<file path="src/rtl/cam_i2c_master.sv">
// cam_i2c_master: I2C master for camera sensor register access (write and random read).
// Register address is REG_BYTES bytes and the payload is DATA_BYTES bytes, both sent MSB byte first.
// SCL/SDA are driven open-drain through scl_oe/sda_oe, where 1 pulls the line low.
// One bit slot is four clocks (p0..p3). SCL is low in p0/p1 and released in p2/p3.
// sda_in is sampled at the end of p3.
// Optional build macro: I2C_CLK_STRETCH_EN.
//   When it is defined, the bit phase holds in p2/p3 while a slave keeps the released SCL low.
module cam_i2c_master #(
    parameter int REG_BYTES  = 2,
    parameter int DATA_BYTES = 1
) (
    input  logic                    clk400kHz,
    input  logic                    reset,
    input  logic                    start,
    input  logic                    rw,
    input  logic [6:0]              slave_addr,
    input  logic [8*REG_BYTES-1:0]  reg_addr,
    input  logic [8*DATA_BYTES-1:0] wdata,
    output logic [8*DATA_BYTES-1:0] rdata,
    output logic                    busy,
    output logic                    done,
    output logic                    ack_err,
    output logic                    scl_oe,
    output logic                    sda_oe,
    input  logic                    scl_in,
    input  logic                    sda_in
);

    localparam logic [3:0] ST_IDLE   = 4'd0;
    localparam logic [3:0] ST_START  = 4'd1;
    localparam logic [3:0] ST_ADDR   = 4'd2;
    localparam logic [3:0] ST_REG    = 4'd3;
    localparam logic [3:0] ST_WDATA  = 4'd4;
    localparam logic [3:0] ST_RSTART = 4'd5;
    localparam logic [3:0] ST_RADDR  = 4'd6;
    localparam logic [3:0] ST_RDATA  = 4'd7;
    localparam logic [3:0] ST_STOP   = 4'd8;

    // Bit index 8 inside a byte state is the acknowledge slot.
    localparam logic [3:0] ACK_BIT   = 4'd8;
    localparam logic [1:0] REG_LAST  = 2'(REG_BYTES - 1);
    localparam logic [1:0] DATA_LAST = 2'(DATA_BYTES - 1);

    logic [3:0]              state_r, state_s;
    logic [1:0]              phase_r, phase_s;
    logic [3:0]              bit_r, bit_s;
    logic [1:0]              byte_r, byte_s;
    logic                    rw_r;
    logic [6:0]              addr_r;
    logic [8*REG_BYTES-1:0]  reg_r;
    logic [8*DATA_BYTES-1:0] wdata_r;
    logic [8*DATA_BYTES-1:0] rx_r;
    logic                    hold_s;
    logic                    accept_s;
    logic                    slot_end_s;
    logic                    nack_s;
    logic [8*REG_BYTES-1:0]  reg_sh_s;
    logic [8*DATA_BYTES-1:0] wd_sh_s;
    logic [7:0]              tx_byte_s;
    logic [7:0]              tx_sh_s;
    logic                    tx_bit_s;
    logic                    scl_oe_s;
    logic                    sda_oe_s;

`ifdef I2C_CLK_STRETCH_EN
    // A slave stretching the clock keeps SCL low after the master has released it.
    assign hold_s = phase_r[1] & ~scl_in;
`else
    // Fixed bit timing: scl_in has no effect on the phase counter.
    logic scl_in_unused_s;
    assign scl_in_unused_s = scl_in;
    assign hold_s          = 1'b0;
`endif

    assign accept_s   = (state_r == ST_IDLE) && start;
    assign slot_end_s = (state_r != ST_IDLE) && (phase_r == 2'd3) && !hold_s;

    // Next state, phase and bit/byte counters; slot boundaries move the sequence on.
    always_comb begin
        state_s = state_r;
        phase_s = phase_r;
        bit_s   = bit_r;
        byte_s  = byte_r;
        nack_s  = 1'b0;
        if (state_r == ST_IDLE) begin
            phase_s = 2'd0;
            bit_s   = 4'd0;
            byte_s  = 2'd0;
            if (start) begin
                state_s = ST_START;
            end else begin
                state_s = ST_IDLE;
            end
        end else if (hold_s) begin
            state_s = state_r;
        end else begin
            phase_s = phase_r + 2'd1;
            if (phase_r == 2'd3) begin
                case (state_r)
                    ST_START: begin
                        state_s = ST_ADDR;
                        bit_s   = 4'd0;
                        byte_s  = 2'd0;
                    end
                    ST_RSTART: begin
                        state_s = ST_RADDR;
                        bit_s   = 4'd0;
                    end
                    ST_ADDR, ST_REG, ST_WDATA, ST_RADDR: begin
                        if (bit_r != ACK_BIT) begin
                            bit_s = bit_r + 4'd1;
                        end else if (sda_in) begin
                            // A released line in the slave ACK slot means NACK: abort with STOP.
                            nack_s  = 1'b1;
                            state_s = ST_STOP;
                        end else begin
                            bit_s = 4'd0;
                            case (state_r)
                                ST_ADDR: begin
                                    state_s = ST_REG;
                                    byte_s  = 2'd0;
                                end
                                ST_REG: begin
                                    if (byte_r == REG_LAST) begin
                                        byte_s  = 2'd0;
                                        state_s = rw_r ? ST_RSTART : ST_WDATA;
                                    end else begin
                                        byte_s = byte_r + 2'd1;
                                    end
                                end
                                ST_WDATA: begin
                                    if (byte_r == DATA_LAST) begin
                                        state_s = ST_STOP;
                                    end else begin
                                        byte_s = byte_r + 2'd1;
                                    end
                                end
                                ST_RADDR: begin
                                    state_s = ST_RDATA;
                                    byte_s  = 2'd0;
                                end
                                default: state_s = ST_IDLE;
                            endcase
                        end
                    end
                    ST_RDATA: begin
                        if (bit_r != ACK_BIT) begin
                            bit_s = bit_r + 4'd1;
                        end else if (byte_r == DATA_LAST) begin
                            bit_s   = 4'd0;
                            state_s = ST_STOP;
                        end else begin
                            bit_s  = 4'd0;
                            byte_s = byte_r + 2'd1;
                        end
                    end
                    ST_STOP:  state_s = ST_IDLE;
                    default:  state_s = ST_IDLE;
                endcase
            end else begin
                state_s = state_r;
            end
        end
    end

    // Line drive for the upcoming cycle, derived from the next state so the pads are registered.
    always_comb begin
        reg_sh_s = reg_r << {byte_s, 3'b000};
        wd_sh_s  = wdata_r << {byte_s, 3'b000};
        case (state_s)
            ST_ADDR:  tx_byte_s = {addr_r, 1'b0};
            ST_RADDR: tx_byte_s = {addr_r, 1'b1};
            ST_REG:   tx_byte_s = reg_sh_s[8*REG_BYTES-1 -: 8];
            ST_WDATA: tx_byte_s = wd_sh_s[8*DATA_BYTES-1 -: 8];
            default:  tx_byte_s = 8'h00;
        endcase
        tx_sh_s  = tx_byte_s << bit_s[2:0];
        tx_bit_s = tx_sh_s[7];
        scl_oe_s = 1'b0;
        sda_oe_s = 1'b0;
        case (state_s)
            ST_IDLE: begin
                scl_oe_s = 1'b0;
                sda_oe_s = 1'b0;
            end
            ST_START: begin
                scl_oe_s = 1'b0;
                sda_oe_s = phase_s[1];
            end
            ST_RSTART: begin
                scl_oe_s = ~phase_s[1];
                sda_oe_s = phase_s[1];
            end
            ST_ADDR, ST_REG, ST_WDATA, ST_RADDR: begin
                scl_oe_s = ~phase_s[1];
                sda_oe_s = (bit_s != ACK_BIT) && !tx_bit_s;
            end
            ST_RDATA: begin
                // Master ACKs every received byte except the last, which gets NACK.
                scl_oe_s = ~phase_s[1];
                sda_oe_s = (bit_s == ACK_BIT) && (byte_s != DATA_LAST);
            end
            ST_STOP: begin
                scl_oe_s = (phase_s == 2'd0);
                sda_oe_s = (phase_s != 2'd3);
            end
            default: begin
                scl_oe_s = 1'b0;
                sda_oe_s = 1'b0;
            end
        endcase
    end

    // Sequencer state, request latch, receive shifter and registered outputs.
    always_ff @(posedge clk400kHz) begin
        if (reset) begin
            state_r <= ST_IDLE;
            phase_r <= 2'd0;
            bit_r   <= 4'd0;
            byte_r  <= 2'd0;
            rw_r    <= 1'b0;
            addr_r  <= 7'd0;
            reg_r   <= {(8*REG_BYTES){1'b0}};
            wdata_r <= {(8*DATA_BYTES){1'b0}};
            rx_r    <= {(8*DATA_BYTES){1'b0}};
            rdata   <= {(8*DATA_BYTES){1'b0}};
            busy    <= 1'b0;
            done    <= 1'b0;
            ack_err <= 1'b0;
            scl_oe  <= 1'b0;
            sda_oe  <= 1'b0;
        end else begin
            state_r <= state_s;
            phase_r <= phase_s;
            bit_r   <= bit_s;
            byte_r  <= byte_s;
            scl_oe  <= scl_oe_s;
            sda_oe  <= sda_oe_s;
            busy    <= (state_s != ST_IDLE);
            done    <= slot_end_s && (state_r == ST_STOP);
            if (accept_s) begin
                rw_r    <= rw;
                addr_r  <= slave_addr;
                reg_r   <= reg_addr;
                wdata_r <= wdata;
                rx_r    <= {(8*DATA_BYTES){1'b0}};
                ack_err <= 1'b0;
            end else begin
                if (nack_s) begin
                    ack_err <= 1'b1;
                end
                if (slot_end_s && (state_r == ST_RDATA) && (bit_r != ACK_BIT)) begin
                    rx_r <= {rx_r[8*DATA_BYTES-2:0], sda_in};
                end
                // Read data is published with done, and only for a read that saw no NACK.
                if (slot_end_s && (state_r == ST_STOP) && rw_r && !ack_err) begin
                    rdata <= rx_r;
                end
            end
        end
    end

endmodule

</file>
<file path="config.mk">
export PLATFORM = asap7
export DESIGN_NAME = cam_i2c_master
export DESIGN_NICKNAME = d
export VERILOG_FILES = /design/src/rtl/cam_i2c_master.sv
export SDC_FILE = /design/constraint.sdc
export NUM_CORES = 1
export LEC_CHECK = 0
export BUFFER_PORTS_ARGS = -buffer_cell BUFx2_ASAP7_75t_R
export CAP_MARGIN = 20
export CORE_MARGIN = 1.2
export CORE_UTILIZATION = 50
export CORNER = TC
export CTS_BUF_LIST = BUFx8_ASAP7_75t_R
export DETAILED_ROUTE_END_ITERATION = 10
export PLACE_DENSITY = 0.78
export SLEW_MARGIN = 10
export SYNTH_ARGS = -nofsm -noshare
export SYNTH_HDL_FRONTEND = slang
export SYNTH_SLANG_ARGS = --single-unit
export TNS_END_PERCENT = 10
</file>
<file path="constraint.sdc">
# times in ps, capacitances in fF
create_clock -name clk400kHz -period 450 [get_ports clk400kHz]
set_input_delay 45 -clock clk400kHz [delete_from_list [all_inputs] [get_ports clk400kHz]]
set_output_delay 45 -clock clk400kHz [all_outputs]
set_load 2 [all_outputs]
</file>
==> results of run 1 <==
-- worst register-to-register path: cells and delay by family, from the launching register on --
| kind | cells | stage delay [ps] |
|---|---|---|
| compound gates | 7 | 244 |
| simple gates | 2 | 86 |
| flops | 1 | 87 |
-- worst paths after layout --
path,slack [ps],endpoint
max,30,sda_oe
min,20,byte_r[1]
max reg2reg,30,sda_oe
min reg2reg,72,phase_r[0]
-- power by group through the flow --
stage | Sequential [mW] | Combinational (mW) | Clock [mW]
4_1_cts | 0.189 | 0.0446 | 0.141
3_5_place_dp | 0.194 | 0.0443 | 0
5_1_grt | 0.189 | 0.0469 | 0.147
6_report | 0.189 | 0.0447 | 0.140
3_3_place_gp | 0.194 | 0.0438 | 0
2_1_floorplan | 0.192 | 0.0361 | 0
-- layout make-up --
class / instances / area (sq um)
fillers: 555 / 48.5
multi-input cells: 304 / 33.0
flip-flops and latches: 65 / 19.0
repair buffers: 65 / 5.04
well taps: 78 / 2.27
inverters: 48 / 2.19
clock buffers: 10 / 1.75
clock inverters: 5 / 0.292
-- state kept, by name, indices dropped and copies added, names as in the netlist, 2 cells and up --
name,cells
reg_r,16
rdata,8
rx_r,8
wdata_r,8
addr_r,7
bit_r,4
state_r,4
byte_r,2
phase_r,2
-- stage by stage --
stage | worst slack (ps) | cell area (sq um) | total power, mW | utilization (%)
3_3_place_gp | 38.6 | 61.5 | 0.238 | 54.9
6_report | 29.7 | 63.5 | 0.374 | 56.7
2_1_floorplan | 61.7 | 57.5 | 0.229 | -
5_1_grt | 23.2 | 63.5 | 0.382 | 56.7
3_5_place_dp | 35.4 | 61.5 | 0.238 | 54.9
4_1_cts | 38.5 | 63.5 | 0.375 | 56.7
-- logic make-up (layout without fill, tap and decap cells) --
logic type / Yosys count / after routing / synth area share, %
AO/OA/AOI/OAI: 130 / 130 / 28.2
XOR/XNOR: 4 / 4 / 1.11
buffers and inverters: 83 / 128 / 9.68
flip-flops: 65 / 65 / 32.9
AND/OR/NAND/NOR: 170 / 170 / 28.0
-- synthesized netlist by cell type, types with 5 or more instances --
cell	instances
OA211x2	51
BUFx2	20
AND3x1	9
DFFHQNx1	65
OR4x1	7
OAI21x1	19
NAND2x1	48
NOR2x1	18
AO21x1	22
INVx1	44
AND2x2	17
AND4x1	17
OA21x2	5
BUFx6f	9
OR3x1	27
AND5x1	8
-- layer usage --
metal  GRT usage, %  vias to the layer above
M1                -                     1705
M2             19.1                     2393
M3             15.3                      337
M4             3.04                       45
M5             2.50                        0
M6                0                        0
M7                0                        -
==> impl_metrics.ini, run 1 <==
[run_status]
status = finished clean

[timing]
fin_crit_sh_pct = 93.4
slew_headroom_pct = 41.8
rsz0062_at_grt = no
fin_worst_skew_ps = 3.99
hold_viol = 0
setup_viol = 0
tightest_slew_ps = 186
max_clock_freq_mhz = 2380
hold_slack_ps = 20.4
period_needed_ps = 420
slew_violations = 0
timing.setup.tns_ps = 0

[place]
gp_congestion = 0.616
dp_hpwl_um = 871
place_inst = 560
port_buffers = 48

[critical_path]
crit_path_end_kind = register
worstPathMaxFanout = 11
critPathKind = register to register
worst-path-buf-inv = 0
worst-path-stages = 9
critPathArrivalTime_ps = 470
slowest_delay_ps = 87
cp_data_required_time_ps = 500
r2r-start = state_r[0]
crit_start = state_r[0]
worstPathCellList = OAI21x1 -> NOR2x2 -> AO221x1 -> AO221x1 -> OR3x1 -> OAI21x1 -> OA31x2 -> AOI22x1 -> AO32x2
reg2reg_depth = 9
critPathLaunchType = register
cp_slowest_cell = DFFHQNx1
path_delay_family = compound AO/OA/AOI/OAI gates

[synthesis]
synth-main-ff-cell = DFFHQNx1
async_flop_share_pct = 0
syn-num-nets = 489
ys_warn_count = 1
ys_seq_area_share_pct = 32.9
ys_types = 43
synthTopCellsByArea = DFFHQNx1 (33%), OA211x2 (10%), NAND2x1 (7.3%)
yosys.area.top_type = DFFHQNx1
synth_seq_cells = 65
avgSynthCellArea_sq_um = 0.127
synth_area_sq_um = 57.5
synth_cells = 452
synth_top_area_share_pct = 32.9

[clock_tree]
cts_tree = built
insertion_delay_ps = 54
root_buffer = BUFx8
ctsHoldBuffers = 0
ctsResizeCount = 0
htree_num_levels = 3
clockBufferDepth = 2
cts_made_buffers = 9
cts.clk_slew.worst_paths_ps = 15
cts_setup_buffers = 0
clock-sinks = 65

[drt]
dr.pass1.iters = 4
vias_per_cell = 7.79
dr.max_layer_used = M5
drtIter0Drc = 169
wl_m4_um = 136
routed_wl_um = 1180
vias = 4480
wl_per_cell_um = 2.06
drc_errors = 0
wl_m3_um = 551
antenna_left = 0
drt-m2-wl_um = 455

[floorplanning]
die_y_um = 13.1
coreArea_sq_um = 112
ios = 50
num_rows = 39
die_w_um = 13.1
dieArea_sq_um = 172
start_util_pct = 51.4

[power_and_ir_drop]
pwr-share-seq_pct = 50.5
p_sw_mw = 0.0908
power.share.clock_pct = 37.5
ir_worst_vdd_mv = 3.04
p_per_area_nw_per_um2 = 5880
p_comb_share_pct = 12.0
leakagePower_nw = 59.6
p_int_mw = 0.283
p_sw_share_pct = 24.3

[cells_and_area]
drive_gt1_share_pct = 38.0
mostFrequentLayoutCell = DFFHQNx1
layout.cells.non_filler = 575
num_antenna_cells = 0
layout_common_cells = DFFHQNx1 (65), OA211x2 (51), NAND2x1 (48), BUFx2 (48), INVx1 (46)
nets = 530
area_delta_synth_final_pct = 10.4

[global_routing]
grt_usage_pct = 8.16
grt_max_degree = 33
grt_pass1_vias = 3931
grt_overflow = 0
grt_first_pass_wirelength_um = 1890

[worst_hold_path]
holdPathStages = 2
min_from = reset
holdCritPathClass = primary input to register

[job]
max-cap-violations = 0
No activity file was read; power rests on OpenSTA's default activity.
==> run 2, diff against run 1 <==
--- a/config.mk
+++ b/config.mk
@@ -8,11 +8,11 @@
 export BUFFER_PORTS_ARGS = -buffer_cell BUFx2_ASAP7_75t_R
 export CAP_MARGIN = 20
 export CORE_MARGIN = 1.2
-export CORE_UTILIZATION = 50
+export CORE_UTILIZATION = 60
 export CORNER = TC
 export CTS_BUF_LIST = BUFx8_ASAP7_75t_R
 export DETAILED_ROUTE_END_ITERATION = 10
-export PLACE_DENSITY = 0.78
+export PLACE_DENSITY = 0.9
 export SLEW_MARGIN = 10
 export SYNTH_ARGS = -nofsm -noshare
 export SYNTH_HDL_FRONTEND = slang
==> impl_metrics.ini, run 2 (same netlist as run 1, synthesis figures left out) <==
[run_status]
status = finished clean

[floorplanning]
die_y_um = 12.2
ios = 50
dieArea_sq_um = 149
die_w_um = 12.2
num_rows = 35
coreArea_sq_um = 91.9
start_util_pct = 62.7

[cells_and_area]
multi_input_area_sq_um = 33.0
fillerInstances = 425
layout.cells.non_filler = 565
layout.area.seq_sq_um = 19.0
regMostFlops = reg_r
num_antenna_cells = 0
layout_common_cells = DFFHQNx1 (65), OA211x2 (51), NAND2x1 (48), BUFx2 (48), INVx1 (44)
area_delta_synth_final_pct = 10.0
nets = 527
drive_gt1_share_pct = 38.2
largest_register_ffs = 16
mostFrequentLayoutCell = DFFHQNx1

[drt]
drc_errors = 0
vias_per_cell = 7.79
wl_per_cell_um = 2.07
dr.pass1.iters = 4
drtIter0Drc = 96
antenna_left = 0
routed_wl_um = 1170
vias = 4400

[power_and_ir_drop]
p_per_area_nw_per_um2 = 6080
ir_worst_vdd_mv = 2.66
p_comb_share_pct = 11.7
power.share.clock_pct = 39.3
p_sw_mw = 0.0994
p_sw_share_pct = 25.8
pwr-share-seq_pct = 49.0
leakagePower_nw = 59.5
p_int_mw = 0.286

[critical_path]
reg2reg_depth = 9
cp_data_required_time_ps = 491
crit_path_end_kind = register
worstPathMaxFanout = 11
critPathLaunchType = register
critPathKind = register to register
critPathArrivalTime_ps = 462

[place]
port_buffers = 48
dp_hpwl_um = 870
place_inst = 549
gp_congestion = 0.635

[worst_hold_path]
holdPathStages = 2
holdCritPathClass = primary input to register

[timing]
setup_viol = 0
timing.setup.tns_ps = 0
slew_violations = 0
max_clock_freq_mhz = 2370
rsz0062_at_grt = no
tightest_slew_ps = 202
slew_headroom_pct = 36.9
hold_viol = 0
period_needed_ps = 422
hold_slack_ps = 22.7
fin_crit_sh_pct = 93.7
fin_worst_skew_ps = 3.74

[job]
max-cap-violations = 0

[global_routing]
grt_max_degree = 35
grt_usage_pct = 9.53
grt_overflow = 0
grt_pass1_vias = 3988
grt_first_pass_wirelength_um = 1870

[clock_tree]
clock-sinks = 65
root_buffer = BUFx8
clockBufferDepth = 2
cts_setup_buffers = 0
cts_tree = built
cts_made_buffers = 9
insertion_delay_ps = 54
htree_num_levels = 3
ctsHoldBuffers = 0
cts.clk_slew.worst_paths_ps = 17
ctsResizeCount = 0
run 2: worst max-delay path: stages (launching register included):
cell      delay (ps)
DFFHQNx1          93
XNOR2x2           45
AOI211x1          30
OR3x1             36
OA31x2            32
OA211x2           52
AND5x1            33
OA33x2            41
AOI22x1           15
AO32x2            30
run 2: final timing paths:
path	startpoint	to	slack, ps
setup / recovery	state_r[2]	sda_oe	28
hold / removal	wdata[1]	wdata_r[1]	23
hold reg to reg	phase_r[0]	phase_r[0]	70
setup reg to reg	state_r[2]	sda_oe	28
run 2: area by class of cell:
class	instances	area share [%]
Sequential cell	65	29.9
Clock buffer	10	2.76
Timing Repair Buffer	62	7.65
Multi-Input combinational cell	304	52.2
Inverter	48	3.45
Tap cell	70	3.22
Clock inverter	6	0.806
run 2: stage by stage:
stage | setup slack (ps) | cell area, sq um | power [mW] | utilization [%]
after floorplan | 61.7 | 57.5 | 0.229 | -
after global placement | 32.7 | 61.0 | 0.237 | 66.5
after detailed placement | 29.7 | 61.0 | 0.238 | 66.5
after CTS | 33.8 | 63.3 | 0.385 | 68.9
after global routing | 22.6 | 63.3 | 0.392 | 68.9
final | 28.2 | 63.3 | 0.385 | 68.9
run 2: routing by layer:
layer	global-route usage [%]	wire, um
M2	22.1	433
M3	18.3	559
M4	3.03	131
M5	3.10	45
M6	0	0
M7	0	0
run 2: power by group through the flow:
stage	Clock (mW)	Combinational, mW	Sequential (mW)
CTS	0.152	0.0447	0.189
global route	0.157	0.0469	0.189
floorplan	0	0.0361	0.192
global placement	0	0.0435	0.194
finish	0.151	0.0451	0.189
detailed placement	0	0.0445	0.194
==> run 3, diff against run 2 <==
--- a/config.mk
+++ b/config.mk
@@ -7,7 +7,7 @@
 export LEC_CHECK = 0
 export BUFFER_PORTS_ARGS = -buffer_cell BUFx2_ASAP7_75t_R
 export CAP_MARGIN = 20
-export CORE_MARGIN = 1.2
+export CORE_MARGIN = 1.5
 export CORE_UTILIZATION = 60
 export CORNER = TC
 export CTS_BUF_LIST = BUFx8_ASAP7_75t_R
==> impl_metrics.ini, run 3 (same netlist as run 1, synthesis figures left out) <==
[power_and_ir_drop]
p_sw_share_pct = 23.9
p_comb_share_pct = 11.8
leakagePower_nw = 59.5
power.share.clock_pct = 38.5
ir_worst_vdd_mv = 2.15
pwr-share-seq_pct = 49.7
p_int_mw = 0.289
total_power_mw = 0.380
p_sw_mw = 0.0908
p_per_area_nw_per_um2 = 6010

[cells_and_area]
num_antenna_cells = 0
nets = 528
drive_gt1_share_pct = 38.1
fin_util_pct = 68.4
finalInstanceArea_sq_um = 63.2
largest_register_ffs = 16
mostFrequentLayoutCell = DFFHQNx1
fillerInstances = 437
multi_input_area_sq_um = 33.0
regMostFlops = reg_r
layout.area.seq_sq_um = 19.0
area_delta_synth_final_pct = 9.83
layout_common_cells = DFFHQNx1 (65), OA211x2 (51), NAND2x1 (48), BUFx2 (48), INVx1 (44)

[floorplanning]
dieArea_sq_um = 164
start_util_pct = 62.3
die_y_um = 12.8
num_rows = 35
coreArea_sq_um = 92.4
ios = 50
die_w_um = 12.8

[place]
port_buffers = 48
placed_area_sq_um = 61.1
dp_hpwl_um = 868
detailedPlace.worstSlack_ps = 33.5
gp_congestion = 0.623

[timing]
fin_ws_ps = 30.0
tightest_slew_ps = 229
setup_viol = 0
fin_worst_skew_ps = 3.90
hold_viol = 0
period_needed_ps = 420
max_clock_freq_mhz = 2380
timing.setup.tns_ps = 0
slew_headroom_pct = 28.6
fin_crit_sh_pct = 93.3
slew_violations = 0
rsz0062_at_grt = no

[drt]
wl_per_cell_um = 2.10
wl_m3_um = 563
routed_wl_um = 1180
vias_per_cell = 7.82
drtIter0Drc = 157
dr.pass1.iters = 4
drt-m2-wl_um = 419
antenna_left = 0
drc_errors = 0
wl_m4_um = 157
vias = 4412

[critical_path]
r2r-start = state_r[0]
worst-path-stages = 10
worst-path-buf-inv = 1
worstPathMaxFanout = 12
crit_path_end_kind = register
cp_data_required_time_ps = 501
reg2reg_depth = 10
critPathLaunchType = register
slowest_delay_ps = 88
timing.rr.end = sda_oe
critPathKind = register to register
cp_slowest_cell = DFFHQNx1
critPathArrivalTime_ps = 471
path_delay_family = compound AO/OA/AOI/OAI gates
cp_common_cell = AO221x1
worstPathCellList = OAI21x1 -> NOR2x2 -> AO221x1 -> AO221x1 -> BUFx3 -> NOR3x1 -> AND4x2 -> OA31x2 -> AOI22x1 -> AO32x2
reg2reg_slack_ps = 30

[clock_tree]
insertion_delay_ps = 54
root_buffer = BUFx8
cts.clk_slew.worst_paths_ps = 15
clock-sinks = 65
clockBufferDepth = 2
htree_num_levels = 3
cts_setup_buffers = 0
ctsResizeCount = 0
ctsHoldBuffers = 0
cts_tree = built
cts_made_buffers = 9

[worst_hold_path]
holdCritPathClass = primary input to register
hold_end = reg_r[11]
min_from = reg_addr[11]
holdPathStages = 2

[global_routing]
grt_overflow = 0
grt_pass1_vias = 3957
grt_max_degree = 42
grt_first_pass_wirelength_um = 1910
grt_usage_pct = 8.84

[run_status]
status = finished clean

[job]
max-cap-violations = 0
## run 3: cell count changes in the layout (fill, tap and decap cells not counted), sizes merged
cell and change:
BUF +2, INV -3
## run 3: power by group through the flow
stage	clock, mW	combinational, mW	sequential, mW
global placement	0	0.0432	0.194
detailed placement	0	0.0441	0.194
floorplan	0	0.0361	0.192
finish	0.146	0.0449	0.189
CTS	0.148	0.0446	0.189
global route	0.153	0.0470	0.189
## run 3: worst max-delay path by stage
stage,end,startpoint
after CTS,sda_oe,state_r[0]
after detailed placement,sda_oe,state_r[2]
after floorplan,sda_oe,byte_r[0]
after global placement,sda_oe,state_r[2]
final,sda_oe,state_r[0]
after global routing,sda_oe,state_r[0]
## run 3: metrics by stage
| stage | hold WS (ps) | instances |
|---|---|---|
| after detailed placement | 70.2 | 550 |
| after global placement | 68.9 | 550 |
| after global routing | 20.8 | 564 |
| after CTS | 22.8 | 564 |
| after floorplan | 64.4 | 452 |
| final | 23.0 | 564 |
## run 3: area by class of cell
class	count	area share, %
Clock buffer	11	3.04
Clock inverter	3	0.323
Inverter	48	3.46
Multi-Input combinational cell	304	52.2
Sequential cell	65	30.0
Tap cell	70	3.23
Timing Repair Buffer	63	7.70
## run 3: worst register-to-register path, stage by stage (launching register included)
cell	delay [ps]
DFFHQNx1	88
OAI21x1	53
NOR2x2	29
AO221x1	36
AO221x1	41
BUFx3	32
NOR3x1	22
AND4x2	39
OA31x2	28
AOI22x1	11
AO32x2	39
## run 3: layer usage
layer  track usage [%]  vias up  part of all wire [%]
M7                   0        -                     0
M6                   0        0                     0
M5                2.44        0                   3.6
M4                3.19       57                    13
M3                17.4      387                    48
M2                20.1     2268                    35
M1                   -     1700                     -
